`config.mk`:
```
export PLATFORM = asap7
export DESIGN_NAME = message_scroller
export DESIGN_NICKNAME = d
export VERILOG_FILES = /design/src/rtl/message_scroller.sv
export SDC_FILE = /design/constraint.sdc
export NUM_CORES = 1
export LEC_CHECK = 0
export BUFFER_PORTS_ARGS = -buffer_cell BUFx2_ASAP7_75t_R
export CAP_MARGIN = 5
export CORE_MARGIN = 2
export CORE_UTILIZATION = 45
export CORNER = BC
export DETAILED_ROUTE_END_ITERATION = 16
export GPL_TIMING_DRIVEN = 0
export PLACE_DENSITY = 0.65
export SYNTH_ARGS = -nofsm -noshare
export SYNTH_HDL_FRONTEND = slang
export SYNTH_SLANG_ARGS = --single-unit
```
`constraint.sdc`:
```
# times in ps, capacitances in fF
create_clock -name clk -period 244 [get_ports clk]
set_clock_uncertainty 5 [all_clocks]
set_input_delay 24.4 -clock clk [delete_from_list [all_inputs] [get_ports clk]]
set_output_delay 24.4 -clock clk [all_outputs]
set_load 5 [all_outputs]
```
`src/rtl/message_scroller.sv`:
```
// Scrolling message driver for multiplexed 7-segment displays: debounced next/prev
// buttons and an auto-scroll timer move a NUM_DIGITS-wide window over a writable buffer.
module message_scroller #(
    parameter int NUM_DIGITS      = 4,
    parameter int MSG_DEPTH       = 16,
    parameter int CHAR_W          = 4,
    parameter int DEBOUNCE_CYCLES = 65536,
    parameter int REFRESH_CYCLES  = 1024,
    parameter int AUTO_CYCLES     = 2 ** 22,
    localparam int AW = (MSG_DEPTH > 1) ? $clog2(MSG_DEPTH) : 1
) (
    input  logic                  clk,
    input  logic                  reset,
    input  logic                  btn_next,
    input  logic                  btn_prev,
    input  logic                  auto_en,
    input  logic                  wr_en,
    input  logic [AW-1:0]         wr_addr,
    input  logic [CHAR_W-1:0]     wr_data,
    output logic [NUM_DIGITS-1:0] an,
    output logic [CHAR_W-1:0]     digit_char,
    output logic [AW-1:0]         pointer,
    output logic                  step
);

    localparam int DW  = (NUM_DIGITS > 1) ? $clog2(NUM_DIGITS) : 1;
    localparam int DBW = (DEBOUNCE_CYCLES > 1) ? $clog2(DEBOUNCE_CYCLES) : 1;
    localparam int RW  = (REFRESH_CYCLES > 1) ? $clog2(REFRESH_CYCLES) : 1;
    localparam int TW  = (AUTO_CYCLES > 1) ? $clog2(AUTO_CYCLES) : 1;

    localparam logic [AW-1:0]  PTR_LAST  = AW'(MSG_DEPTH - 1);
    localparam logic [AW:0]    DEPTH_W   = (AW + 1)'(MSG_DEPTH);
    localparam logic [AW:0]    OFS_BASE  = (AW + 1)'(NUM_DIGITS - 1);
    localparam logic [DW-1:0]  DIG_LAST  = DW'(NUM_DIGITS - 1);
    localparam logic [DBW-1:0] DB_LAST   = DBW'(DEBOUNCE_CYCLES - 1);
    localparam logic [RW-1:0]  REF_LAST  = RW'(REFRESH_CYCLES - 1);
    localparam logic [TW-1:0]  AUTO_LAST = TW'(AUTO_CYCLES - 1);

    // Bit order of the synchroniser chain: {auto, prev, next}
    logic [2:0]            sync1_q, sync2_q;
    logic [1:0]            accepted_q, press_q;
    logic [DBW-1:0]        db_cnt_q [2];
    logic [TW-1:0]         auto_cnt_q;
    logic [AW-1:0]         pointer_q, ptr_d, ptr_inc, ptr_dec;
    logic                  step_q, step_d;
    logic [RW-1:0]         refresh_q;
    logic [DW-1:0]         digit_idx_q;
    logic [CHAR_W-1:0]     buffer_q [MSG_DEPTH];
    logic [AW:0]           rd_sum;
    logic [AW-1:0]         rd_idx;
    logic [NUM_DIGITS-1:0] an_q, an_d, digit_onehot;
    logic [CHAR_W-1:0]     char_q;
    logic                  press_next, press_prev, auto_tick, take_tick, btn_step;

    always_ff @(posedge clk or negedge reset) begin
        if (!reset) begin
            sync1_q <= '0;
            sync2_q <= '0;
        end else begin
            sync1_q <= {auto_en, btn_prev, btn_next};
            sync2_q <= sync1_q;
        end
    end

    // A level that differs from the accepted one must stay put for DEBOUNCE_CYCLES
    // cycles; only a newly accepted 1 produces a press pulse.
    always_ff @(posedge clk or negedge reset) begin
        if (!reset) begin
            accepted_q <= '0;
            press_q    <= '0;
            for (int b = 0; b < 2; b++) db_cnt_q[b] <= '0;
        end else begin
            for (int b = 0; b < 2; b++) begin
                press_q[b] <= 1'b0;
                if (sync2_q[b] == accepted_q[b]) begin
                    db_cnt_q[b] <= '0;
                end else if (db_cnt_q[b] == DB_LAST) begin
                    db_cnt_q[b]   <= '0;
                    accepted_q[b] <= sync2_q[b];
                    press_q[b]    <= sync2_q[b];
                end else begin
                    db_cnt_q[b] <= db_cnt_q[b] + 1'b1;
                end
            end
        end
    end

    assign press_next = press_q[0] & ~press_q[1];
    assign press_prev = press_q[1] & ~press_q[0];
    assign btn_step   = press_next | press_prev;
    assign auto_tick  = sync2_q[2] && (auto_cnt_q == AUTO_LAST);
    // Any button activity, including a cancelling next+prev pair, suppresses the tick.
    assign take_tick  = auto_tick & ~press_q[0] & ~press_q[1];
    assign ptr_inc    = (pointer_q == PTR_LAST) ? '0 : pointer_q + 1'b1;
    assign ptr_dec    = (pointer_q == '0) ? PTR_LAST : pointer_q - 1'b1;

    always_comb begin
        ptr_d  = pointer_q;
        step_d = 1'b0;
        if (press_next || take_tick) begin
            ptr_d  = ptr_inc;
            step_d = 1'b1;
        end else if (press_prev) begin
            ptr_d  = ptr_dec;
            step_d = 1'b1;
        end
    end

    always_ff @(posedge clk or negedge reset) begin
        if (!reset) begin
            pointer_q  <= '0;
            step_q     <= 1'b0;
            auto_cnt_q <= '0;
        end else begin
            pointer_q <= ptr_d;
            step_q    <= step_d;
            if (!sync2_q[2] || btn_step || auto_cnt_q == AUTO_LAST) auto_cnt_q <= '0;
            else auto_cnt_q <= auto_cnt_q + 1'b1;
        end
    end

    always_ff @(posedge clk or negedge reset) begin
        if (!reset) begin
            refresh_q   <= '0;
            digit_idx_q <= DIG_LAST;
        end else if (refresh_q == REF_LAST) begin
            refresh_q   <= '0;
            digit_idx_q <= (digit_idx_q == '0) ? DIG_LAST : digit_idx_q - 1'b1;
        end else begin
            refresh_q <= refresh_q + 1'b1;
        end
    end

    always_ff @(posedge clk or negedge reset) begin
        if (!reset) begin
            for (int i = 0; i < MSG_DEPTH; i++) buffer_q[i] <= CHAR_W'(i);
        end else if (wr_en && ({1'b0, wr_addr} < DEPTH_W)) begin
            buffer_q[wr_addr] <= wr_data;
        end
    end

    // Digit k shows entry pointer + (NUM_DIGITS-1-k); the sum never reaches 2*MSG_DEPTH.
    always_comb begin
        rd_sum = {1'b0, pointer_q} + OFS_BASE - (AW + 1)'(digit_idx_q);
        rd_idx = (rd_sum >= DEPTH_W) ? rd_sum[AW-1:0] - DEPTH_W[AW-1:0] : rd_sum[AW-1:0];
        digit_onehot = NUM_DIGITS'(1) << digit_idx_q;
        an_d = (refresh_q == '0) ? '1 : ~digit_onehot;
    end

    always_ff @(posedge clk or negedge reset) begin
        if (!reset) begin
            an_q   <= '1;
            char_q <= '0;
        end else begin
            an_q   <= an_d;
            char_q <= buffer_q[rd_idx];
        end
    end

    assign an         = an_q;
    assign digit_char = char_q;
    assign pointer    = pointer_q;
    assign step       = step_q;

endmodule

```
# == Word level (Yosys, flattened, before mapping) ==
# Cells that the tools add are included.
# word_totals
rom_bits,0
inputBits,14
latchBits,0
memories,0
mem_bits_rw,0
reg_bits,153
# classes
n_lt_le_gt_ge,3
n_mux,24
mul,0
div,0
eq_ne,7
n_shift,1
n_reduce_logical,12
bitwise_logic,12
add_sub_neg,9
# ops
operator,n
bitwise mux 64 bit,1
2-to-1 mux 16 bit,4
adder 16 x 1 -> 16 bit (second input constant),2
equality test 16 bit (second input constant),2
2-to-1 mux 4 bit,8
adder 22 x 1 -> 22 bit (second input constant),1
equality test 22 bit (second input constant),1
2-to-1 mux 22 bit,1
binary-select mux 4 bit (select 4 bit),1
demux 4 bit (select 4 bit),1
adder 10 x 1 -> 10 bit (second input constant),1
equality test 10 bit (second input constant),1
greater-or-equal comparator 5 bit (second input constant),2
zero test 10 bit,1
2-to-1 mux 10 bit,1
inverter 4 -> 5 bit,2
2-to-1 mux 1 bit,6
less-than comparator 5 x 1 -> 1 bit (second input constant),1
adder 4 x 1 -> 4 bit (second input constant),1
adder 4 x 2 -> 4 bit (second input constant),1
bitwise AND 1 bit,4
equality test 4 bit (second input constant),1
zero test 4 bit,1
inverter 1 bit,4
other kinds (14),19

# == Depth between registers and ports, before layout ==
# Gate-level depths: netlist (run 1).
# logic_depth
depth_word,6
mapped_depth,8
mapped_depth_nobuf,7

# == Worst setup path before layout (run 1) ==
# No wires, ideal clock.
# synth_path
path_type,register to register
start,register digit_idx_q[1]
end,register char_q[0] (netlist: digit_char[0])
period_less_slack_ps,248.4
required_time_ps,224.3
path_stages_with_launch,7
path_slack_ps,-4.4
t_arrival_ps,228.8
setup_ps,14.7
path_cell_list,DFFASRHQNx1 > XOR2x2 > OR3x1 > FAx1 > NAND2x1 > OA33x2 > OA221x2
# synth_between
elab_chain_cells,5
# synth_rtl
element,line_no,text
from (decl),47,logic [DW-1:0] digit_idx_q;
from (signal assigned),128,digit_idx_q <= (digit_idx_q == '0) ? DIG_LAST : digit_idx_q - 1'b1;
subtractor 4 x 2 -> 4 bit,144,"rd_sum = {1'b0, pointer_q} + OFS_BASE - (AW + 1)'(digit_idx_q);"
inverter 4 -> 5 bit (not written as such),156,char_q <= buffer_q[rd_idx];
binary-select mux 4 bit (select 4 bit),156,
2-to-1 mux 4 bit (not written as such) (2 in series),156,
to (signal assigned),156,
to (decl),52,logic [CHAR_W-1:0] char_q;
# No other way between the ends. The select of a mux whose other input is x is not followed.
# A chain may end at the register's enable or synchronous reset.

# == Worst setup path in the final report (run 1) ==
# layout_path
start,register digit_idx_q[1]
end,register char_q[2] (netlist: digit_char[2])
# Same word-level chain as after synthesis.

==> metrics.csv, run 1 <==
metric,value,unit
ys_types,34,
fillerInstances,1250,
end_kind,register,
rsz0062_at_grt,yes,
power_frac_seq,41.8,%
grt_pass1_vias,6389,
h-tree-depth,4,
tightest_slew,139,ps
grt_max_degree,53,
timing.slew.headroom,56.6,%
synthFlopType,DFFASRHQNx1,
clkSinkCount,153,
clkPwrFrac,41.4,%
yosys_warnings,1,
gp_congestion,0.574,
die_h,19.6,um
setup-tns-final,0,ps
synthArstFlopShare,100,%
p_int,1.51,mW
start_util,45.9,%
status,"finished, final reports clean",
wl,2010,um
numCtsBuffers,17,
die_area,385,um^2
post-route-util,55.0,%
drt_first_pass_iters,4,
path_max_fanout,4,
power.switching,0.671,mW
setup_viol,0,
period_needed,242,ps
detail-route-antenna-nets,0,
cp_top_family,compound AO/OA/AOI/OAI gates,
grt_pass1_wl,3240,um
hpwl,1370,um
die_x,19.6,um
min_period_over_period,99.2,%
syn_area,110,um^2
via_count,7149,
holdCritPathClass,in -> reg,
max_freq,4130,MHz
area_delta_synth_final,19.9,%
stdcell_count,1054,
ys_seq_area_share,52.8,%
rows,57,
crit_buf_inv,1,
cts_buffer_depth,2,
cp_slowest_cell,DFFASRHQNx1,
num_antenna_cells,0,
clock_latency,65,ps
cts-root-buf,BUFx4,
grtUsageTotal,6.42,%
drt_iter0_drc,247,
ios,27,
max_stage_delay,48,ps
drc,0,
synth_seq_cells,153,
cts_tree,done,
core_area,239,um^2
required,295,ps
placed_cells,976,
nets,942,
power_density,16600,nW/um^2
viasPerCell,6.78,
slew_violations,0,
arrival,293,ps
crit_path_start_kind,register,
wl_per_cell,1.91,um
ir_drop,10000,uV
synth_cells,685,
worst-setup-path-type,reg -> reg,
p_comb_share,16.9,%
switching_share,30.7,%
drive_above_1_share,31.0,%
port_buffers,23,
globalRouteOverflowTotal,0,
leakage,64.3,nW
cp_cell_sequence,"XOR2x2, OR3x1, FAx1, BUFx3, OR2x2, OA33x2, OA221x2",
cap_viol_max_count,0,
synth_area_per_cell,0.160,um^2
cts.clk_slew.worst_paths,14,ps
hold_viol_final,0,
[what timing repair did]
item | CTS | global route
setup buffers | 9 | 8
pin swaps | 4 | 5
resized for setup | 2 | 2
endpoints found under the hold margin | 77 | 2
hold buffers | 27 | 2
endpoints found under the setup margin | 15 | 6
[through the flow]
stage	hold WS (ps)	worst slack [ps]	power [mW]	instance area (um^2)
2_1_floorplan	-6.39	-0.411	1.21	116
3_3_place_gp	20.5	-87.6	1.28	121
3_5_place_dp	20.5	-31.8	1.28	122
4_1_cts	0.0423	1.84	2.19	131
5_1_grt	1.78	-2.77	2.25	132
6_report	4.14	1.86	2.18	132
[layout make-up]
class / instances / area, um^2 / area share (%)
tap: 114 / 3.32 / 2.53
tie: 153 / 6.69 / 5.08
timing repair buffer: 71 / 5.95 / 4.52
multi-input combinational: 462 / 47.8 / 36.3
clock inverter: 12 / 1.92 / 1.46
clock buffer: 20 / 3.89 / 2.96
inverter: 36 / 1.59 / 1.21
sequential: 153 / 58.0 / 44.1
buffer: 33 / 2.43 / 1.85
[power by group through the flow]
stage	Combinational (mW)	Clock [mW]	Sequential, mW
global placement	0.344	0	0.935
finish	0.368	0.904	0.912
floorplan	0.293	0	0.918
CTS	0.366	0.914	0.913
detailed placement	0.352	0	0.929
global route	0.388	0.947	0.917
[cell families (layout without fill, tap and decap cells)]
group	Yosys count	count (layout)	share of synthesized area, %
flip-flops	153	153	52.8
AO/OA/AOI/OAI	134	134	14.4
AND/OR/NAND/NOR	299	299	24.9
XOR/XNOR	28	28	4.09
other	1	153	0.0398
buffers and inverters	69	172	3.64
adder cells (fa/ha/maj)	1	1	0.186
[state kept, by name (all words and copies together) (netlist names)]
register	count
accepted_q	2
an	4
auto_cnt_q	22
buffer_q	64
db_cnt_q	32
digit_char	4
digit_idx_q	2
pointer	4
press_q	2
refresh_q	10
step	1
sync1_q	3
sync2_q	3
[path summary, 6_finish.rpt]
| kind | from | to | slack (ps) | depth (start not counted) |
|---|---|---|---|---|
| min | wr_data[3] | buffer_q[3] | 4 | 4 |
| max reg2reg | digit_idx_q[1] | digit_char[2] | 2 | 7 |
| min reg2reg | sync1_q[2] | sync2_q[2] | 26 | 1 |
| min in group asynchronous | reset | buffer_q[46] | 6 | 5 |
| max in group asynchronous | reset | buffer_q[10] | 123 | 7 |
| max | digit_idx_q[1] | digit_char[2] | 2 | 7 |
[worst register-to-register path: cells and delay by family, from the launching register on]
family,cells,stage delay (ps)
AO/OA/AOI/OAI,2,50
flip-flops,1,48
AND/OR/NAND/NOR,2,46
adder cells (fa/ha/maj),1,40
XOR/XNOR,1,26
buffers and inverters,1,20
[cell usage after synthesis (5+ instances only)]
cell type,number,area [um^2]
OR3x1,31,2.71
NOR2x1,27,2.36
AO21x1,31,2.71
DFFASRHQNx1,153,58.0
OAI21x1,23,2.68
OR2x2,14,1.22
AND3x1,40,3.50
AND2x2,41,3.59
OR5x1,5,0.583
OR4x1,15,1.53
BUFx2,32,2.33
AND4x1,15,1.53
AO221x1,8,1.17
NAND2x1,98,8.57
XOR2x2,18,2.89
XNOR2x2,10,1.60
INVx1,36,1.57
AOI221x1,9,1.84
OA21x2,46,4.69
[per-layer routing]
metal | track usage, % | wire, um | vias up
M4 | 1.99 | 151 | 24
M7 | 0 | 0 | -
M6 | 0 | 0 | 0
M2 | 16.0 | 845 | 4152
M1 | - | - | 2680
M3 | 12.2 | 985 | 293
M5 | 1.31 | 31 | 0
[cells in the final DEF, fill, tap and decap left out, types with 23 or more instances in the layout]
master	count
AO21x1	31
DFFASRHQNx1	153
INVx1	35
TIEHIx1	153
OR3x1	30
BUFx2	82
OA21x2	46
AND3x1	40
AND2x2	41
NAND2x1	97
OAI21x1	23
NOR2x1	27
Power figures use the tool's default switching activity.
==> run 2, diff against run 1 <==
--- a/config.mk
+++ b/config.mk
@@ -12,7 +12,7 @@
 export CORNER = BC
 export DETAILED_ROUTE_END_ITERATION = 16
 export GPL_TIMING_DRIVEN = 0
-export PLACE_DENSITY = 0.65
+export PLACE_DENSITY = 0.66
 export SYNTH_ARGS = -nofsm -noshare
 export SYNTH_HDL_FRONTEND = slang
 export SYNTH_SLANG_ARGS = --single-unit
==> constraint.sdc (replaced) <==
# times in ps, capacitances in fF
create_clock -name clk -period 244 [get_ports clk]
set_clock_uncertainty 5 [all_clocks]
set_input_delay 24.4 -clock clk [delete_from_list [all_inputs] [get_ports clk]]
set_output_delay 24.4 -clock clk [all_outputs]
set_load 2 [all_outputs]
==> metrics.csv, run 2 (synthesis gave the netlist of run 1 again) <==
metric,value,unit,change
min-delay-start,auto_en,,
r2r_setup_slack,5,ps,+3 ps
drive_above_1_share,30.1,%,-0.85 points
clkSinkCount,153,,unchanged
post-route-util,54.4,%,-0.58 points
dpl_cell_area,122,um^2,unchanged
numCtsBuffers,17,,unchanged
cap_viol_max_count,0,,unchanged
layout_common_cells,"DFFASRHQNx1, TIEHIx1, NAND2x1, BUFx2, OA21x2",,
timing.slew.headroom,51.4,%,-5.2 points
grt_pass1_wl,3260,um,+0.62%
rows,57,,unchanged
start_util,45.9,%,unchanged
tightest_slew,155,ps,+16.5 ps
ir_drop,6880,uV,-31%
die_area,385,um^2,unchanged
fillerInstances,1260,,+0.80%
hold_viol_final,0,,unchanged
wl_m4,169,um,+12%
wl,2040,um,+1.2%
nets,935,,-0.74%
max_freq,4180,MHz,+1.2%
holdWs,2.36,ps,-1.78 ps
setup_viol,0,,unchanged
path_max_fanout,6,,+2
p_comb_share,16.9,%,about the same
switching_share,28.0,%,-2.7 points
regArea,58.0,um^2,unchanged
drt_iter0_drc,298,,+21%
num_antenna_cells,0,,unchanged
holdPathEnd,sync1_q[2],,
slew_violations,0,,unchanged
clkPwrFrac,40.8,%,-0.6 points
largestRegisters,"buffer_q: 64 flops, db_cnt_q: 32 flops, auto_cnt_q: 22 flops",,
grtUsageTotal,6.47,%,+0.048 points
power_frac_seq,42.3,%,+0.5 points
h-tree-depth,4,,unchanged
cts-root-buf,BUFx4,,
grt_max_degree,69,,+30%
holdCritPathClass,in -> reg,,
leakage,63.6,nW,-1.2%
hpwl,1380,um,+0.96%
via_count,7114,,-0.49%
largest_register_ffs,64,,unchanged
required,286,ps,-9 ps
period_needed,239,ps,-2.99 ps
timing.rr.end,press_q[0],,
hold_depth,5,,+1
drt_first_pass_iters,4,,unchanged
core_area,239,um^2,unchanged
die_h,19.6,um,unchanged
wl_per_cell,1.95,um,+2.2%
viasPerCell,6.81,,+0.46%
drc,0,,unchanged
globalRouteOverflowTotal,0,,unchanged
end_kind,register,,
min_period_over_period,98.0,%,-1.2 points
cts_buffer_depth,2,,unchanged
wl_m3,1000,um,+1.7%
final_area,130,um^2,-1.1%
arrival,281,ps,-12 ps
port_buffers,23,,unchanged
regToRegStartpoint,db_cnt_q[23],,
grt_pass1_vias,6393,,+0.063%
ios,27,,unchanged
detail-route-antenna-nets,0,,unchanged
clock_latency,63,ps,-2 ps
area_delta_synth_final,18.6,%,
power_density,16500,nW/um^2,-0.31%
crit_path_start_kind,register,,
worst-setup-path-type,reg -> reg,,
multi_input_area,47.8,um^2,about the same
cts.clk_slew.worst_paths,13,ps,about the same
rsz0062_at_grt,no,,
wl_m2,835,um,-1.2%
die_x,19.6,um,unchanged
power.switching,0.604,mW,-10%
reg2reg_depth,5,,-2
p_int,1.55,mW,+2.5%
cts_tree,done,,
status,"finished, final reports clean",,
regMostFlops,buffer_q,,
gp_congestion,0.575,,+0.23%
## run 2: cell types whose count changed in the layout (fill, tap and decap cells not counted), moves of 2 or more
| cell | change |
|---|---|
| INVx5 | -6 |
| INVx3 | +4 |
| BUFx8 | +2 |
| BUFx2 | -4 |
| BUFx3 | -4 |
| CKINVDCx6p67 | -3 |
## run 2: cell type report
cell class / count / area share [%]
clock buffers: 23 / 3.44
inverters: 36 / 1.22
plain buffers: 33 / 1.93
repair buffers: 64 / 4.13
flip-flops and latches: 153 / 44.5
clock inverters: 6 / 0.358
tie cells: 153 / 5.14
multi-input cells: 462 / 36.7
well taps: 114 / 2.55
## run 2: power by group through the flow
stage	clock network (mW)	registers (mW)	logic, mW
after floorplan	0	0.918	0.286
after global placement	0	0.934	0.339
after detailed placement	0	0.928	0.348
after CTS	0.887	0.913	0.362
after global routing	0.917	0.917	0.384
final	0.878	0.912	0.364
## run 2: worst max path at each step
stage                              start            end  slack (ps)  cells after the start
final                       db_cnt_q[23]     press_q[0]           5                      5
after global routing          pointer[1]  digit_char[2]         0.1                      7
after CTS                    db_cnt_q[2]     press_q[1]           1                      5
after detailed placement      pointer[1]  digit_char[1]         -22                      6
after global placement             reset   buffer_q[10]         -90                      1
after floorplan           digit_idx_q[1]  digit_char[2]        -0.4                      6
## run 2: worst max-delay path, stage by stage (launching register included)
cell,delay [ps]
DFFASRHQNx1,57
OR4x1,34
OR4x1,41
OR5x1,49
OR4x1,30
INVx1,7
## run 2: per-layer routing
layer  part of all wire (%)  track usage, %  vias up
M7                        0               0        -
M6                        0               0        0
M5                      1.6            1.37        0
M4                      8.3            1.76       30
M3                       49            12.5      340
M2                       41            16.0     4081
M1                        -               -     2663
## run 2: repair_timing
item / in CTS / in global routing
setup endpoints to repair: 18 / 7
pin swaps: 4 / 1
resized for setup: 1 / 4
hold buffers: 26 / 0
endpoints found under the hold margin: 57 / 0
setup buffers: 10 / 3
## run 2: through the flow
stage / worst slack [ps] / power (mW) / instances / TNS (ps)
3_5_place_dp: -22.0 / 1.28 / 976 / -115
3_3_place_gp: -90.0 / 1.27 / 974 / -3240
5_1_grt: 0.141 / 2.22 / 1044 / 0
2_1_floorplan: -0.411 / 1.20 / 837 / -1.60
4_1_cts: 1.47 / 2.16 / 1041 / 0
6_report: 4.85 / 2.15 / 1044 / 0
==> run 3, diff against run 2 <==
==> constraint.sdc (replaced) <==
# times in ps, capacitances in fF
create_clock -name clk -period 244 [get_ports clk]
set_clock_uncertainty 5 [all_clocks]
set_input_delay 48.8 -clock clk [delete_from_list [all_inputs] [get_ports clk]]
set_output_delay 48.8 -clock clk [all_outputs]
set_load 2 [all_outputs]
==> metrics.csv, run 3 (synthesis gave the netlist of run 1 again) <==
metric,value,unit,change
viasPerCell,6.81,,about the same
hold_viol_final,0,,unchanged
ir_drop,8090,uV,+17%
h-tree-depth,4,,unchanged
layout_common_cells,"DFFASRHQNx1, TIEHIx1, NAND2x1, BUFx2, OA21x2",,
start_util,45.9,%,unchanged
die_area,385,um^2,unchanged
holdCritPathClass,in -> reg,,
cts.clk_slew.worst_paths,13,ps,about the same
power.switching,0.601,mW,-0.52%
cts_buffer_depth,2,,unchanged
clock_latency,63,ps,about the same
rsz0062_at_grt,no,,
tightest_slew,151,ps,-3.97 ps
numCtsBuffers,17,,unchanged
worst-setup-path-type,reg -> reg,,
multi_input_area,47.8,um^2,unchanged
regMostFlops,buffer_q,,
core_area,239,um^2,unchanged
grt_max_degree,69,,unchanged
power,2.15,mW,-0.35%
drt_first_pass_iters,4,,unchanged
grt_pass1_vias,6291,,-1.6%
setup_ws,4.74,ps,-0.104 ps
timing.slew.headroom,52.7,%,+1.2 points
status,"finished, final reports clean",,
wl,2000,um,-2.0%
clkSinkCount,153,,unchanged
grtUsageTotal,6.36,%,-0.11 points
num_antenna_cells,0,,unchanged
power_density,16600,nW/um^2,+0.60%
power_frac_seq,42.5,%,+0.2 points
drive_above_1_share,28.8,%,-1.3 points
setup_viol,0,,unchanged
largestRegisters,"buffer_q: 64 flops, db_cnt_q: 32 flops, auto_cnt_q: 22 flops",,
rows,57,,unchanged
leakage,62.8,nW,-1.2%
switching_share,28.0,%,-0.046 points
end_kind,register,,
nets,918,,-1.8%
placed_cells,976,,unchanged
gp_congestion,0.575,,unchanged
die_x,19.6,um,unchanged
max_freq,4180,MHz,about the same
holdWs,2.98,ps,+0.622 ps
cts-root-buf,BUFx4,,
arrival,281,ps,about the same
period_needed,239,ps,+0.104 ps
clkPwrFrac,40.9,%,about the same
grt_pass1_wl,3210,um,-1.5%
p_comb_share,16.7,%,-0.2 points
crit_path_start_kind,register,,
min_period_over_period,98.1,%,about the same
largest_register_ffs,64,,unchanged
required,286,ps,about the same
regArea,58.0,um^2,unchanged
pre_cts_ws,-22.0,ps,unchanged
drc,0,,unchanged
stdcell_count,1027,,-1.6%
detail-route-antenna-nets,0,,unchanged
fillerInstances,1265,,+0.40%
ios,27,,unchanged
path_max_fanout,6,,unchanged
wl_per_cell,1.95,um,-0.34%
drt_iter0_drc,300,,+0.67%
port_buffers,23,,unchanged
cts_tree,done,,
hpwl,1380,um,unchanged
die_h,19.6,um,unchanged
globalRouteOverflowTotal,0,,unchanged
via_count,6996,,-1.7%
setup-tns-final,0,ps,unchanged
area_delta_synth_final,17.5,%,
cap_viol_max_count,0,,unchanged
p_int,1.55,mW,-0.29%
slew_violations,0,,unchanged
==> run 3: changes by cell type in the layout (fill, tap and decap cells not counted) <==
cell | previous run | this run
BUFx2 | 78 | 61
==> run 3: worst paths after layout <==
| kind | cells past startpoint | slack (ps) | start | endpoint |
|---|---|---|---|---|
| min | 3 | 3 | auto_en | sync1_q[2] |
| max reg2reg | 5 | 5 | db_cnt_q[23] | press_q[0] |
| min reg2reg | 1 | 24 | sync1_q[0] | sync2_q[0] |
| min in group asynchronous | 3 | 10 | reset | buffer_q[59] |
| max | 5 | 5 | db_cnt_q[23] | press_q[0] |
| max in group asynchronous | 5 | 65 | reset | buffer_q[10] |
==> run 3: layer usage <==
| layer | vias to the layer above | wire [um] | GRT usage, % | share of wire, % |
|---|---|---|---|---|
| M7 | - | 0 | 0 | 0 |
| M6 | 0 | 0 | 0 | 0 |
| M5 | 0 | 31 | 1.37 | 1.6 |
| M4 | 29 | 161 | 1.79 | 8.1 |
| M3 | 309 | 986 | 12.4 | 49 |
| M2 | 4029 | 820 | 15.6 | 41 |
| M1 | 2629 | - | - | - |
==> run 3: timing repair <==
item                                   CTS  global route
setup buffers                           10             3
setup endpoints to repair               18             7
resized for setup                        1             4
pin swaps                                4             1
endpoints found under the hold margin   25             0
hold buffers                             9             0
==> run 3: area by class of cell <==
class,instances,share of cell area (%)
sequential,153,45.0
multi-input combinational,462,37.1
tie,153,5.19
clock buffer,23,3.47
timing repair buffer,47,3.21
tap,114,2.58
buffer,33,1.94
inverter,36,1.23
clock inverter,6,0.362
==> run 3: critical path, stage by stage, from the launching register on <==
cell and delay [ps]:
DFFASRHQNx1 57, OR4x1 34, OR4x1 41, OR5x1 49
OR4x1 30, INVx1 7
==> run 3: power groups by stage <==
stage          sequential [mW]  clock [mW]  combinational, mW
5_1_grt                  0.917       0.917              0.377
3_5_place_dp             0.928           0              0.348
6_report                 0.912       0.877              0.358
4_1_cts                  0.913       0.887              0.356
3_3_place_gp             0.934           0              0.339
2_1_floorplan            0.918           0              0.286
==> run 3: metrics by stage <==
stage          util [%]  cell area (um^2)
2_1_floorplan         -               116
3_3_place_gp       50.7               121
3_5_place_dp       51.0               122
4_1_cts            53.7               129
5_1_grt            53.9               129
6_report           53.9               129
